[config.mk]
export PLATFORM = asap7
export DESIGN_NAME = subleq_ctrl
export DESIGN_NICKNAME = d
export VERILOG_FILES = /design/src/rtl/subleq_ctrl.sv
export SDC_FILE = /design/constraint.sdc
export NUM_CORES = 1
export LEC_CHECK = 0
export BUFFER_PORTS_ARGS = -buffer_cell BUFx3_ASAP7_75t_R
export CAP_MARGIN = 20
export CORE_ASPECT_RATIO = 0.9
export CORE_MARGIN = 0.5
export CORE_UTILIZATION = 40
export CORNER = BC
export DETAILED_ROUTE_END_ITERATION = 8
export PLACE_DENSITY_LB_ADDON = 0.05
export SETUP_SLACK_MARGIN = 50.0
export SLEW_MARGIN = 20
export SYNTH_ARGS = -nofsm -noshare
export SYNTH_HDL_FRONTEND = slang
export SYNTH_SLANG_ARGS = --single-unit
export TNS_END_PERCENT = 100
[constraint.sdc]
# times in ps, capacitances in fF
create_clock -name clock -period 280 [get_ports clock]
set_input_delay 70 -clock clock [delete_from_list [all_inputs] [get_ports clock]]
set_output_delay 70 -clock clock [all_outputs]
set_load 0.5 [all_outputs]
[src/rtl/subleq_ctrl.sv]
// Run controller for the subleq core: loads a host program into the shared RAM, runs the core,
// and ends the run on halt write, step limit or abort. Halt detection is enabled by SUBLEQ_CTRL_HALT_EN.
module subleq_ctrl #(
  parameter int                BITS      = 8,
  parameter logic [BITS-1:0]   HALT_ADDR = {BITS{1'b1}},
  parameter int                STEP_W    = 16
) (
  input  logic              clock,
  input  logic              reset_n,
  input  logic              start,
  input  logic              abort,
  input  logic [BITS-1:0]   load_count,
  input  logic [STEP_W-1:0] step_limit,
  input  logic              load_valid,
  output logic              load_ready,
  input  logic [BITS-1:0]   load_data,
  output logic              core_reset,
  input  logic              core_write,
  input  logic [BITS-1:0]   core_address,
  input  logic [BITS-1:0]   core_wdata,
  output logic [BITS-1:0]   core_rdata,
  output logic              mem_we,
  output logic [BITS-1:0]   mem_address,
  output logic [BITS-1:0]   mem_wdata,
  input  logic [BITS-1:0]   mem_rdata,
  output logic              busy,
  output logic              done,
  output logic [1:0]        halt_cause,
  output logic [STEP_W-1:0] steps
);

  typedef enum logic [1:0] {S_IDLE, S_LOAD, S_RUN, S_DONE} state_t;

  localparam logic [BITS-1:0]   ADDR_ONE = {{(BITS-1){1'b0}}, 1'b1};
  localparam logic [STEP_W-1:0] STEP_ONE = {{(STEP_W-1){1'b0}}, 1'b1};

  state_t              state_q, state_d;
  logic [BITS-1:0]     load_cnt_q, load_cnt_d;
  logic [BITS-1:0]     load_addr_q, load_addr_d;
  logic [STEP_W-1:0]   limit_q, limit_d;
  logic [STEP_W-1:0]   steps_q, steps_d;
  logic [1:0]          cause_q, cause_d;
  logic                load_ready_q, load_ready_d;
  logic                busy_q, busy_d;
  logic                done_q, done_d;
  logic                halt_hit;
  logic [STEP_W-1:0]   steps_inc;

`ifdef SUBLEQ_CTRL_HALT_EN
  assign halt_hit = core_write && (core_address == HALT_ADDR);
`else
  assign halt_hit = 1'b0;
`endif

  // Step counter saturates rather than wrapping so a long unlimited run never reports a small count.
  assign steps_inc = (&steps_q) ? steps_q : (steps_q + STEP_ONE);

  always_ff @(posedge clock or negedge reset_n) begin
    if (!reset_n) begin
      state_q      <= S_IDLE;
      load_cnt_q   <= '0;
      load_addr_q  <= '0;
      limit_q      <= '0;
      steps_q      <= '0;
      cause_q      <= 2'd0;
      load_ready_q <= 1'b0;
      busy_q       <= 1'b0;
      done_q       <= 1'b0;
    end else begin
      state_q      <= state_d;
      load_cnt_q   <= load_cnt_d;
      load_addr_q  <= load_addr_d;
      limit_q      <= limit_d;
      steps_q      <= steps_d;
      cause_q      <= cause_d;
      load_ready_q <= load_ready_d;
      busy_q       <= busy_d;
      done_q       <= done_d;
    end
  end

  always_comb begin
    state_d     = state_q;
    load_cnt_d  = load_cnt_q;
    load_addr_d = load_addr_q;
    limit_d     = limit_q;
    steps_d     = steps_q;
    cause_d     = cause_q;
    case (state_q)
      S_IDLE: begin
        if (start) begin
          steps_d     = '0;
          cause_d     = 2'd0;
          load_cnt_d  = load_count;
          limit_d     = step_limit;
          load_addr_d = '0;
          state_d     = (load_count != '0) ? S_LOAD : S_RUN;
        end
      end
      S_LOAD: begin
        if (abort) begin
          cause_d = 2'd3;
          state_d = S_DONE;
        end else if (load_valid && load_ready_q) begin
          load_addr_d = load_addr_q + ADDR_ONE;
          if (load_addr_q == (load_cnt_q - ADDR_ONE)) begin
            state_d = S_RUN;
          end
        end
      end
      S_RUN: begin
        // Abort outranks halt, which outranks the step limit.
        if (abort) begin
          cause_d = 2'd3;
          state_d = S_DONE;
        end else if (core_write) begin
          steps_d = steps_inc;
          if (halt_hit) begin
            cause_d = 2'd1;
            state_d = S_DONE;
          end else if ((limit_q != '0) && (steps_inc == limit_q)) begin
            cause_d = 2'd2;
            state_d = S_DONE;
          end
        end
      end
      S_DONE:  state_d = S_IDLE;
      default: state_d = S_IDLE;
    endcase
    load_ready_d = (state_d == S_LOAD);
    busy_d       = (state_d == S_LOAD) || (state_d == S_RUN);
    done_d       = (state_d == S_DONE);
  end

  // RAM port mux: host owns it in LOAD, the core in RUN, idle (all zero) otherwise.
  always_comb begin
    mem_we      = 1'b0;
    mem_address = '0;
    mem_wdata   = '0;
    core_rdata  = '0;
    case (state_q)
      S_LOAD: begin
        mem_we      = load_valid && load_ready_q && !abort;
        mem_address = load_addr_q;
        mem_wdata   = load_data;
      end
      S_RUN: begin
        mem_we      = core_write && !abort && !halt_hit;
        mem_address = core_address;
        mem_wdata   = core_wdata;
        core_rdata  = mem_rdata;
      end
      default: begin
        mem_we = 1'b0;
      end
    endcase
  end

  assign core_reset = (state_q != S_RUN);
  assign load_ready = load_ready_q;
  assign busy       = busy_q;
  assign done       = done_q;
  assign halt_cause = cause_q;
  assign steps      = steps_q;

endmodule

==> reports/summary.txt, run 1 <==
CTS tree -> done
Commonest non-fill, non-tap cells in the layout -> 152 x BUFx3, 55 x DFFASRHQNx1, 55 x TIEHIx1
H-tree depth -> 2
Complex-gate fraction of the synthesized area -> 24.2%
Worst Setup SP -> steps[4]
PortBufs -> 108
WS Path Type -> flop to flop
FMAX -> 3530 MHz
Synth-to-layout area growth -> 34.4%
Pre-antenna DRT Iters -> 3
Simple-Gate Fraction of Synth Area -> 21.6%
Clock latency at the later pin of the worst-skew pair -> 46 ps
Hold Path Class -> input port to flop
# nets final -> 651
Clock sinks -> 55
Clk pwr share -> 9.7%
Synthesized instance count -> 389
Worst r2r dst -> halt_cause[1]
Antenna diode count -> 0
Rows -> 40
Clk slew on worst S/H paths -> 22 ps
Final setup vio count -> 2
GR peak layer -> M2
Top cell by count, worst path -> OA21x2
Die H -> 12.1 um
Commonest non-fill, non-tap cell in the layout -> BUFx3
Hold path endpoint -> limit_q[3]
First-pass GRT wire length -> 2040 um
Routed WL per cell -> 1.89 um
Final worst slack -> -2.98 ps
Reg-to-reg setup timing slack -> -3 ps
CP Capture Type -> flop
DR vias -> 4444
Min-delay src -> step_limit[3]
Drt total wl -> 1260 um
Area share of fa/ha/maj cells after synthesis -> 0%
Total CTS buffers -> 5
Worst Max-Slew Pin Slew -> 128 ps
Switching Power -> 0.570 mW
Worst path bufs/invs -> 1
Largest net degree at the start of global routing -> 56
CTS root buf -> BUFx4
Worst EP arrival -> 316 ps
WHS Path Cells -> 2
DRC viols -> 0
Switch share -> 37.0%
GRT Overall Usage -> 9.88%
GRT M3 Usage -> 18.3%
Cell-internal power -> 0.969 mW
Detailed Route Iter0 Violations -> 81
GRT M4 Usage -> 2.27%
Vias/cell -> 6.63
Fraction of layout cells with a size suffix above 1 -> 45.1%
Top Ports -> 109
Library cells used by synthesis -> 37
Combinational Power Share -> 58.6%
Largest family of logic cells by synthesized area -> compound AO/OA/AOI/OAI gates
Post-detail-place hpwl -> 961 um
Beginning of the worst register-to-register path -> steps[4]
Vias in the first global route -> 4188
Fin crit period -> 283 ps
Relative slew slack -> 60.0%
Predominant post-synthesis flop cell -> DFFASRHQNx1
Slew Limit Fails -> 0
Flops & latches, synth -> 55
Crit path max-delay cell type -> DFFASRHQNx1
RSZ-0062 raised after global routing -> true
Gpl congestion -> 0.529
Synth warn -> 1
CP required -> 313 ps
Maximum fanout along the worst path -> 4
Grt ovf -> 0
Starting Density -> 41.2%
Ys async rst share -> 100%
Fin crit share -> 101%
Worst-path cell chain -> OR5x1 > OR4x1 > BUFx3 > OA22x2 > XNOR2x2 > AND4x1 > AND5x2 > OA21x2 > OA21x2
Post-synthesis sequential area ratio -> 38.2%
Die area -> 161 um^2
Post-synthesis xor/xnor area fraction -> 8.87%
Total negative slack -> -3.88 ps
Post-Syn Area -> 54.6 um^2
Failing checks -> negative setup slack
Final setup skew -> 3.22 ps
Leakage -> 43.8 nW
Pwr/cell area -> 21000 nW/um^2
Status -> complete, but fails checks
Syn avg cell area -> 0.140 um^2
Routed Antenna Nets -> 0
M2 Usage GRT -> 24.8%
CP startpoint kind -> flop
Peak VDD IR -> 0.00672 V
Power share of the sequential group -> 31.7%
Worst stage delay on the critical path -> 45 ps
Fillers -> 747
Max cap viols -> 0
Core ar. -> 132 um^2
Chip Width -> 13.3 um
Pre-CTS setup slack -> -5.68 ps
Worst R2R Path Depth -> 9
CTS max path bufs -> 2
Crit-path leading delay family -> simple AND/OR/NAND/NOR gates
Final Hold Vio Count -> 0
kinds of logic after synthesis:
family,count (synthesis)
flops,55
compound gates,114
other cells,1
simple gates,123
buf+inv,66
xor+xnor,30
worst reg2reg max path: stages (launching register included):
cell	delay, ps
DFFASRHQNx1	45
OR5x1	44
OR4x1	33
BUFx3	18
OA22x2	19
XNOR2x2	21
AND4x1	23
AND5x2	34
OA21x2	19
OA21x2	15
registers in the layout, indices dropped and copies added, names as in the netlist:
| signal | flops |
|---|---|
| load_addr_q | 8 |
| load_cnt_q | 8 |
| state_q | 2 |
| done | 1 |
| steps | 16 |
| limit_q | 16 |
| load_ready | 1 |
| halt_cause | 2 |
| busy | 1 |
layout make-up:
cell class / instances / area [um^2] / share of cell area [%]
multi-input combinational: 268 / 30.4 / 41.4
inverter: 42 / 1.90 / 2.58
sequential: 55 / 20.8 / 28.4
tap: 80 / 2.33 / 3.18
tie: 55 / 2.41 / 3.28
clock buffer: 6 / 0.583 / 0.795
clock inverter: 2 / 0.146 / 0.199
timing repair buffer: 162 / 14.8 / 20.1
power by group through the flow:
stage                     Sequential (mW)  Clock, mW  Combinational (mW)
after floorplan                     0.484          0               0.609
after global placement              0.503          0               0.776
after detailed placement            0.504          0               0.781
after CTS                           0.490      0.154               0.887
after global routing                0.497      0.161               0.942
final                               0.488      0.150               0.902
routing by layer:
metal	share of wire [%]	wire [um]
M6	0	0
M7	0	0
M5	4.4	55
M3	45	574
M4	8.3	105
M2	42	527
cell usage after synthesis, types with 2 or more instances:
cell          n  share of area, %
DFFASRHQNx1  55                38
AO21x1       42               6.7
INVx1        40               3.2
NOR2x1       26               4.2
BUFx2        21               2.8
XNOR2x2      20               5.9
AND3x1       19               3.0
AO22x1       17               4.1
AND2x2       15               2.4
OAI21x1      13               2.8
OR3x1        13               2.1
OA21x2       12               2.2
OR4x1        12               2.2
OAI22x1      10               2.7
AND4x1        9               1.7
NAND2x1       9               1.4
XOR2x2        8               2.4
OR2x2         6              0.96
AND5x1        5               1.1
OA31x2        4               1.6
OR5x1         4              0.85
AOI21x1       3              0.64
BUFx6f        3              0.80
NOR3x1        3              0.88
OA22x2        3              0.80
AO32x1        2              0.43
AOI211x1      2              0.64
INVx2         2              0.21
OA211x2       2              0.43
XNOR2x1       2              0.64
worst max path at each step:
stage,endpoint,depth (start not counted)
6_report,halt_cause[1],9
5_1_grt,halt_cause[1],9
4_1_cts,halt_cause[1],9
3_5_place_dp,halt_cause[1],9
3_3_place_gp,halt_cause[1],9
2_1_floorplan,halt_cause[1],10
per-stage QoR:
step                utilization [%]  area [um^2]  instances  hold WS, ps  power (mW)
floorplan                         -         56.9        443         41.7        1.09
global placement               52.6         69.7        639         44.3        1.28
detailed placement             52.6         69.7        639         44.0        1.28
CTS                            55.0         72.8        664         32.0        1.53
global route                   55.4         73.4        670         31.1        1.60
finish                         55.4         73.4        670         33.7        1.54
timing repair:
action                                  in CTS  in global routing
endpoints found under the setup margin      31                 42
resized for setup                           34                  3
setup buffers                               15                  6
hold buffers                                 0                  0
pin swaps                                   19                  9
endpoints found under the hold margin        0                  0
gates cloned                                 2                  0
(Power assumes the default switching activity.)
==> inputs of run 2 (changes only) <==
- clock period: 280 -> 272 ps (I/O delays scaled with it)
==> reports/summary.txt, run 2 (same netlist as run 1, synthesis figures left out) <==
Final worst slack -> -10.4 ps (-7.38 ps)
Worst r2r dst -> halt_cause[1]
Drt total wl -> 1290 um (+1.9%)
Min-delay src -> step_limit[1]
Detailed Route Iter0 Violations -> 97 (+20%)
Largest net degree at the start of global routing -> 56 (unchanged)
Final Hold Vio Count -> 0 (unchanged)
Slew Limit Fails -> 0 (unchanged)
Fin crit share -> 104% (+2.7 points)
Max cap viols -> 0 (unchanged)
Antenna diode count -> 0 (unchanged)
CTS tree -> done
Clock sinks -> 55 (unchanged)
Commonest non-fill, non-tap cells in the layout -> 151 x BUFx3, 55 x DFFASRHQNx1, 55 x TIEHIx1
Reg-to-reg setup timing slack -> -10 ps (-7 ps)
Routed Antenna Nets -> 0 (unchanged)
Clock latency at the later pin of the worst-skew pair -> 47 ps (about the same)
Pre-CTS setup slack -> -7.92 ps (-2.24 ps)
RSZ-0062 raised after global routing -> true
WS Path Type -> flop to flop
Hold path endpoint -> limit_q[1]
DR WL M3 -> 567 um (-1.2%)
Grt ovf -> 0 (unchanged)
Fin crit period -> 282 ps (-0.623 ps)
Worst EP arrival -> 316 ps (about the same)
Die H -> 12.1 um (unchanged)
Worst Max-Slew Pin Slew -> 135 ps (+7.49 ps)
Worst Setup SP -> steps[4]
Worst R2R Path Depth -> 9 (unchanged)
Die area -> 161 um^2 (unchanged)
Final setup vio count -> 4 (+2)
CP startpoint kind -> flop
WHS -> 31.0 ps (-2.70 ps)
Beginning of the worst register-to-register path -> steps[4]
Status -> complete, but fails checks
Leakage -> 44.8 nW (+2.3%)
Hold Path Class -> input port to flop
Core ar. -> 132 um^2 (unchanged)
DRC viols -> 0 (unchanged)
Placed Area -> 70.4 um^2 (+1.1%)
# nets final -> 654 (+0.46%)
M2 Wirelength -> 552 um (+4.7%)
DR vias -> 4491 (+1.1%)
CTS root buf -> BUFx4
Fraction of layout cells with a size suffix above 1 -> 45.4% (+0.28 points)
CTS max path bufs -> 2 (unchanged)
Vias in the first global route -> 4280 (+2.2%)
Synth-to-layout area growth -> 35.9%
PortBufs -> 108 (unchanged)
First-pass GRT wire length -> 2090 um (+2.3%)
Top Ports -> 109 (unchanged)
# hold bufs at CTS -> 0 (unchanged)
Total CTS buffers -> 5 (unchanged)
Gpl congestion -> 0.535 (+0.98%)
GRT Overall Usage -> 10.1% (+0.24 points)
Rows -> 40 (unchanged)
Pre-antenna DRT Iters -> 2 (-1)
Post-detail-place hpwl -> 972 um (+1.2%)
CP Capture Type -> flop
Relative slew slack -> 57.7% (-2.3 points)
Routed wl M4 -> 110 um (+4.8%)
Pwr/cell area -> 22000 nW/um^2 (+4.7%)
Peak VDD IR -> 0.00672 V (about the same)
Vias/cell -> 6.67 (+0.61%)
Commonest non-fill, non-tap cell in the layout -> BUFx3
Routed WL per cell -> 1.91 um (+1.4%)
Starting Density -> 41.2% (unchanged)
Clk slew on worst S/H paths -> 23 ps (about the same)
H-tree depth -> 2 (unchanged)
FMAX -> 3540 MHz (+0.22%)
Design area -> 74.2 um^2 (+1.2%)
WHS Path Cells -> 2 (unchanged)
Final setup skew -> 3.90 ps (+0.682 ps)
Failing checks -> negative setup slack
Chip Width -> 13.3 um (unchanged)
CP required -> 305 ps (-8 ps)
Maximum fanout along the worst path -> 6 (+2)
[run 2: cell types whose count changed in the layout (fill, tap and decap cells not counted), sizes merged]
cell | previous run | this run
BUF | 168 | 171
[run 2: worst max path at each step]
stage,slack [ps],endpoint,depth (start not counted)
finish,-10,halt_cause[1],9
global route,-16,halt_cause[1],9
CTS,-10,halt_cause[1],9
detailed placement,-8,halt_cause[1],9
global placement,-7,halt_cause[1],9
floorplan,-33,halt_cause[1],10
[run 2: critical path, stage by stage, from the launching register on]
cell	delay [ps]
DFFASRHQNx1	45
OR5x1	43
OR4x1	33
BUFx6f	17
OA21x2	19
XNOR2x2	20
AND4x1	23
AND5x2	33
OA21x2	19
OA21x2	16
[run 2: timing repair]
item,in CTS,in global routing
pin swaps,20,1
setup buffers,12,2
gates resized for setup,39,3
gates cloned,4,0
hold endpoints to repair,0,0
endpoints found under the setup margin,35,36
[run 2: metal layers]
| metal | up-vias | part of all wire [%] | global-route usage (%) |
|---|---|---|---|
| M4 | 77 | 8.5 | 2.72 |
| M5 | 0 | 4.4 | 3.17 |
| M7 | - | 0 | 0 |
| M6 | 0 | 0 | 0 |
| M2 | 2432 | 43 | 25.8 |
| M1 | 1716 | - | - |
| M3 | 266 | 44 | 18.4 |
[run 2: stage by stage]
step / TNS [ps] / cells / utilization, % / power (mW)
finish: -28.9 / 673 / 56.0 / 1.63
global route: -56.1 / 673 / 56.0 / 1.69
CTS: -26.1 / 671 / 55.9 / 1.62
detailed placement: -20.5 / 647 / 53.2 / 1.32
global placement: -14.4 / 647 / 53.2 / 1.32
floorplan: -113 / 443 / - / 1.12
[run 2: power by group]
part           internal (mW)  switching, mW  total, mW
logic                  0.569          0.383      0.952
registers              0.390          0.107      0.497
clock network         0.0743          0.106      0.180
total                   1.03          0.597       1.63
[run 2: cell type report]
cell class | count | area, um^2
Fill cell | 767 | 58.2
Multi-Input combinational cell | 268 | 30.4
Sequential cell | 55 | 20.8
Timing Repair Buffer | 165 | 15.4
Tie cell | 55 | 2.41
Tap cell | 80 | 2.33
Inverter | 42 | 1.95
Clock buffer | 6 | 0.744
Clock inverter | 2 | 0.175
==> inputs of run 3 (changes only) <==
- CORE_MARGIN: 0.5 -> 2
==> reports/summary.txt, run 3 (same netlist as run 1, synthesis figures left out) <==
GRT M3 Usage -> 12.7% (-5.7 points)
Clock latency at the later pin of the worst-skew pair -> 47 ps (about the same)
Reg-to-reg setup timing slack -> -10 ps (about the same)
GRT Overall Usage -> 7.00% (-3.1 points)
Commonest non-fill, non-tap cell in the layout -> BUFx3
Worst-path cell chain -> OR5x1 > OR4x1 > BUFx6f > BUFx6f > NOR2x2 > OR3x1 > AND4x1 > AND5x2 > OA21x2 > OA21x2
Drt total wl -> 1450 um (+12%)
Synth-to-layout area growth -> 38.9%
GR peak layer -> M2
# hold bufs at CTS -> 0 (unchanged)
Hold Path Class -> input port to flop
Worst r2r dst -> halt_cause[1]
Pre-antenna DRT Iters -> 3 (+1)
Fin crit share -> 104% (about the same)
Relative slew slack -> 53.0% (-4.7 points)
Worst stage delay on the critical path -> 45 ps (about the same)
Clock sinks -> 55 (unchanged)
Pre-CTS setup slack -> -8.92 ps (-1.00 ps)
Min-delay src -> step_limit[3]
Worst Max-Slew Pin Slew -> 150 ps (+15.0 ps)
Slew Limit Fails -> 0 (unchanged)
WHS Path Cells -> 2 (unchanged)
CTS root buf -> BUFx4
DR vias -> 4628 (+3.1%)
Failing checks -> negative setup slack
GRT M4 Usage -> 2.66% (-0.053 points)
First-pass GRT wire length -> 2200 um (+5.5%)
Final non-filler cell total -> 688 (+2.2%)
Die area -> 246 um^2 (+53%)
# nets final -> 669 (+2.3%)
RSZ-0062 raised after global routing -> true
Worst EP arrival -> 317 ps (about the same)
Worst path bufs/invs -> 2 (+1)
Peak VDD IR -> 0.00663 V (-1.4%)
Detailed Route Iter0 Violations -> 103 (+6.2%)
Rows -> 40 (unchanged)
Final worst slack -> -10.2 ps (+0.165 ps)
Final setup vio count -> 5 (+1)
Final setup skew -> 3.44 ps (-0.463 ps)
WS Path Type -> flop to flop
H-tree depth -> 2 (unchanged)
Fraction of layout cells with a size suffix above 1 -> 47.0% (+1.7 points)
CTS max path bufs -> 2 (unchanged)
M2 Usage GRT -> 16.5% (-9.3 points)
Routed WL per cell -> 2.10 um (+10%)
Status -> complete, but fails checks
Final Hold Vio Count -> 0 (unchanged)
Worst R2R Path Depth -> 10 (+1)
Die H -> 15.1 um (+25%)
Largest net degree at the start of global routing -> 56 (unchanged)
PortBufs -> 108 (unchanged)
Maximum fanout along the worst path -> 8 (+2)
Starting Density -> 41.2% (unchanged)
Crit-path leading delay family -> simple AND/OR/NAND/NOR gates
Grt ovf -> 0 (unchanged)
Routed Antenna Nets -> 0 (unchanged)
Crit path max-delay cell type -> DFFASRHQNx1
Vias in the first global route -> 4203 (-1.8%)
Total CTS buffers -> 5 (unchanged)
Fin crit period -> 282 ps (-0.165 ps)
Max cap viols -> 0 (unchanged)
CP Capture Type -> flop
Pwr/cell area -> 21800 nW/um^2 (-0.70%)
Leakage -> 46.5 nW (+3.9%)
Antenna diode count -> 0 (unchanged)
FMAX -> 3540 MHz (about the same)
Chip Width -> 16.3 um (+23%)
CP startpoint kind -> flop
Top Ports -> 109 (unchanged)
Beginning of the worst register-to-register path -> steps[4]
Gpl congestion -> 0.580 (+8.5%)
DRC viols -> 0 (unchanged)
Total negative slack -> -34.0 ps (-5.05 ps)
Vias/cell -> 6.73 (+0.80%)
Clk slew on worst S/H paths -> 25 ps (+2 ps)
CP required -> 307 ps (about the same)
Hold path endpoint -> limit_q[3]
CTS tree -> done
Commonest non-fill, non-tap cells in the layout -> 164 x BUFx3, 55 x DFFASRHQNx1, 55 x TIEHIx1
Core ar. -> 132 um^2 (unchanged)
Post-detail-place hpwl -> 1130 um (+16%)
Dpl cells -> 650 (+0.46%)
run 3: worst max path at each step:
| stage | startpoint | end | slack [ps] | cells after the start |
|---|---|---|---|---|
| after floorplan | steps[1] | halt_cause[1] | -33 | 10 |
| after global placement | steps[3] | halt_cause[1] | -8 | 9 |
| after detailed placement | steps[4] | halt_cause[1] | -9 | 9 |
| after CTS | steps[2] | halt_cause[1] | -11 | 9 |
| after global routing | steps[4] | halt_cause[1] | -19 | 9 |
| final | steps[4] | halt_cause[1] | -10 | 10 |
run 3: where the power goes:
group          total, mW  leakage [nW]  internal, mW  switching (mW)
clock              0.172         0.639        0.0553           0.116
sequential         0.498          6.00         0.391           0.107
combinational      0.985          39.9         0.592           0.393
run 3: what timing repair did:
action / in CTS / in global routing
cloned: 2 / 1
setup buffers: 15 / 12
gates resized for setup: 26 / 15
setup endpoints to repair: 35 / 37
pin swaps: 17 / 15
run 3: layout make-up:
cell class / instances / area (um^2)
fillers: 714 / 56.6
tie cells: 55 / 2.41
multi-input cells: 269 / 30.5
clock inverters: 3 / 0.744
clock buffers: 5 / 0.510
inverters: 42 / 1.91
well taps: 80 / 2.33
flip-flops and latches: 55 / 20.8
repair buffers: 179 / 16.5
run 3: metrics by stage:
stage	power (mW)	area [um^2]	utilization [%]	hold slack (ps)
3_5_place_dp	1.33	70.7	53.4	43.9
6_report	1.65	75.8	57.3	29.7
4_1_cts	1.58	74.2	56.0	28.6
2_1_floorplan	1.12	56.9	-	41.7
3_3_place_gp	1.32	70.7	53.4	44.1
5_1_grt	1.72	75.8	57.3	27.1
run 3: routing by layer:
metal / vias to the layer above / wire (um)
M7: - / 0
M6: 0 / 0
M5: 0 / 78
M4: 70 / 144
M3: 294 / 637
M2: 2518 / 586
M1: 1746 / -
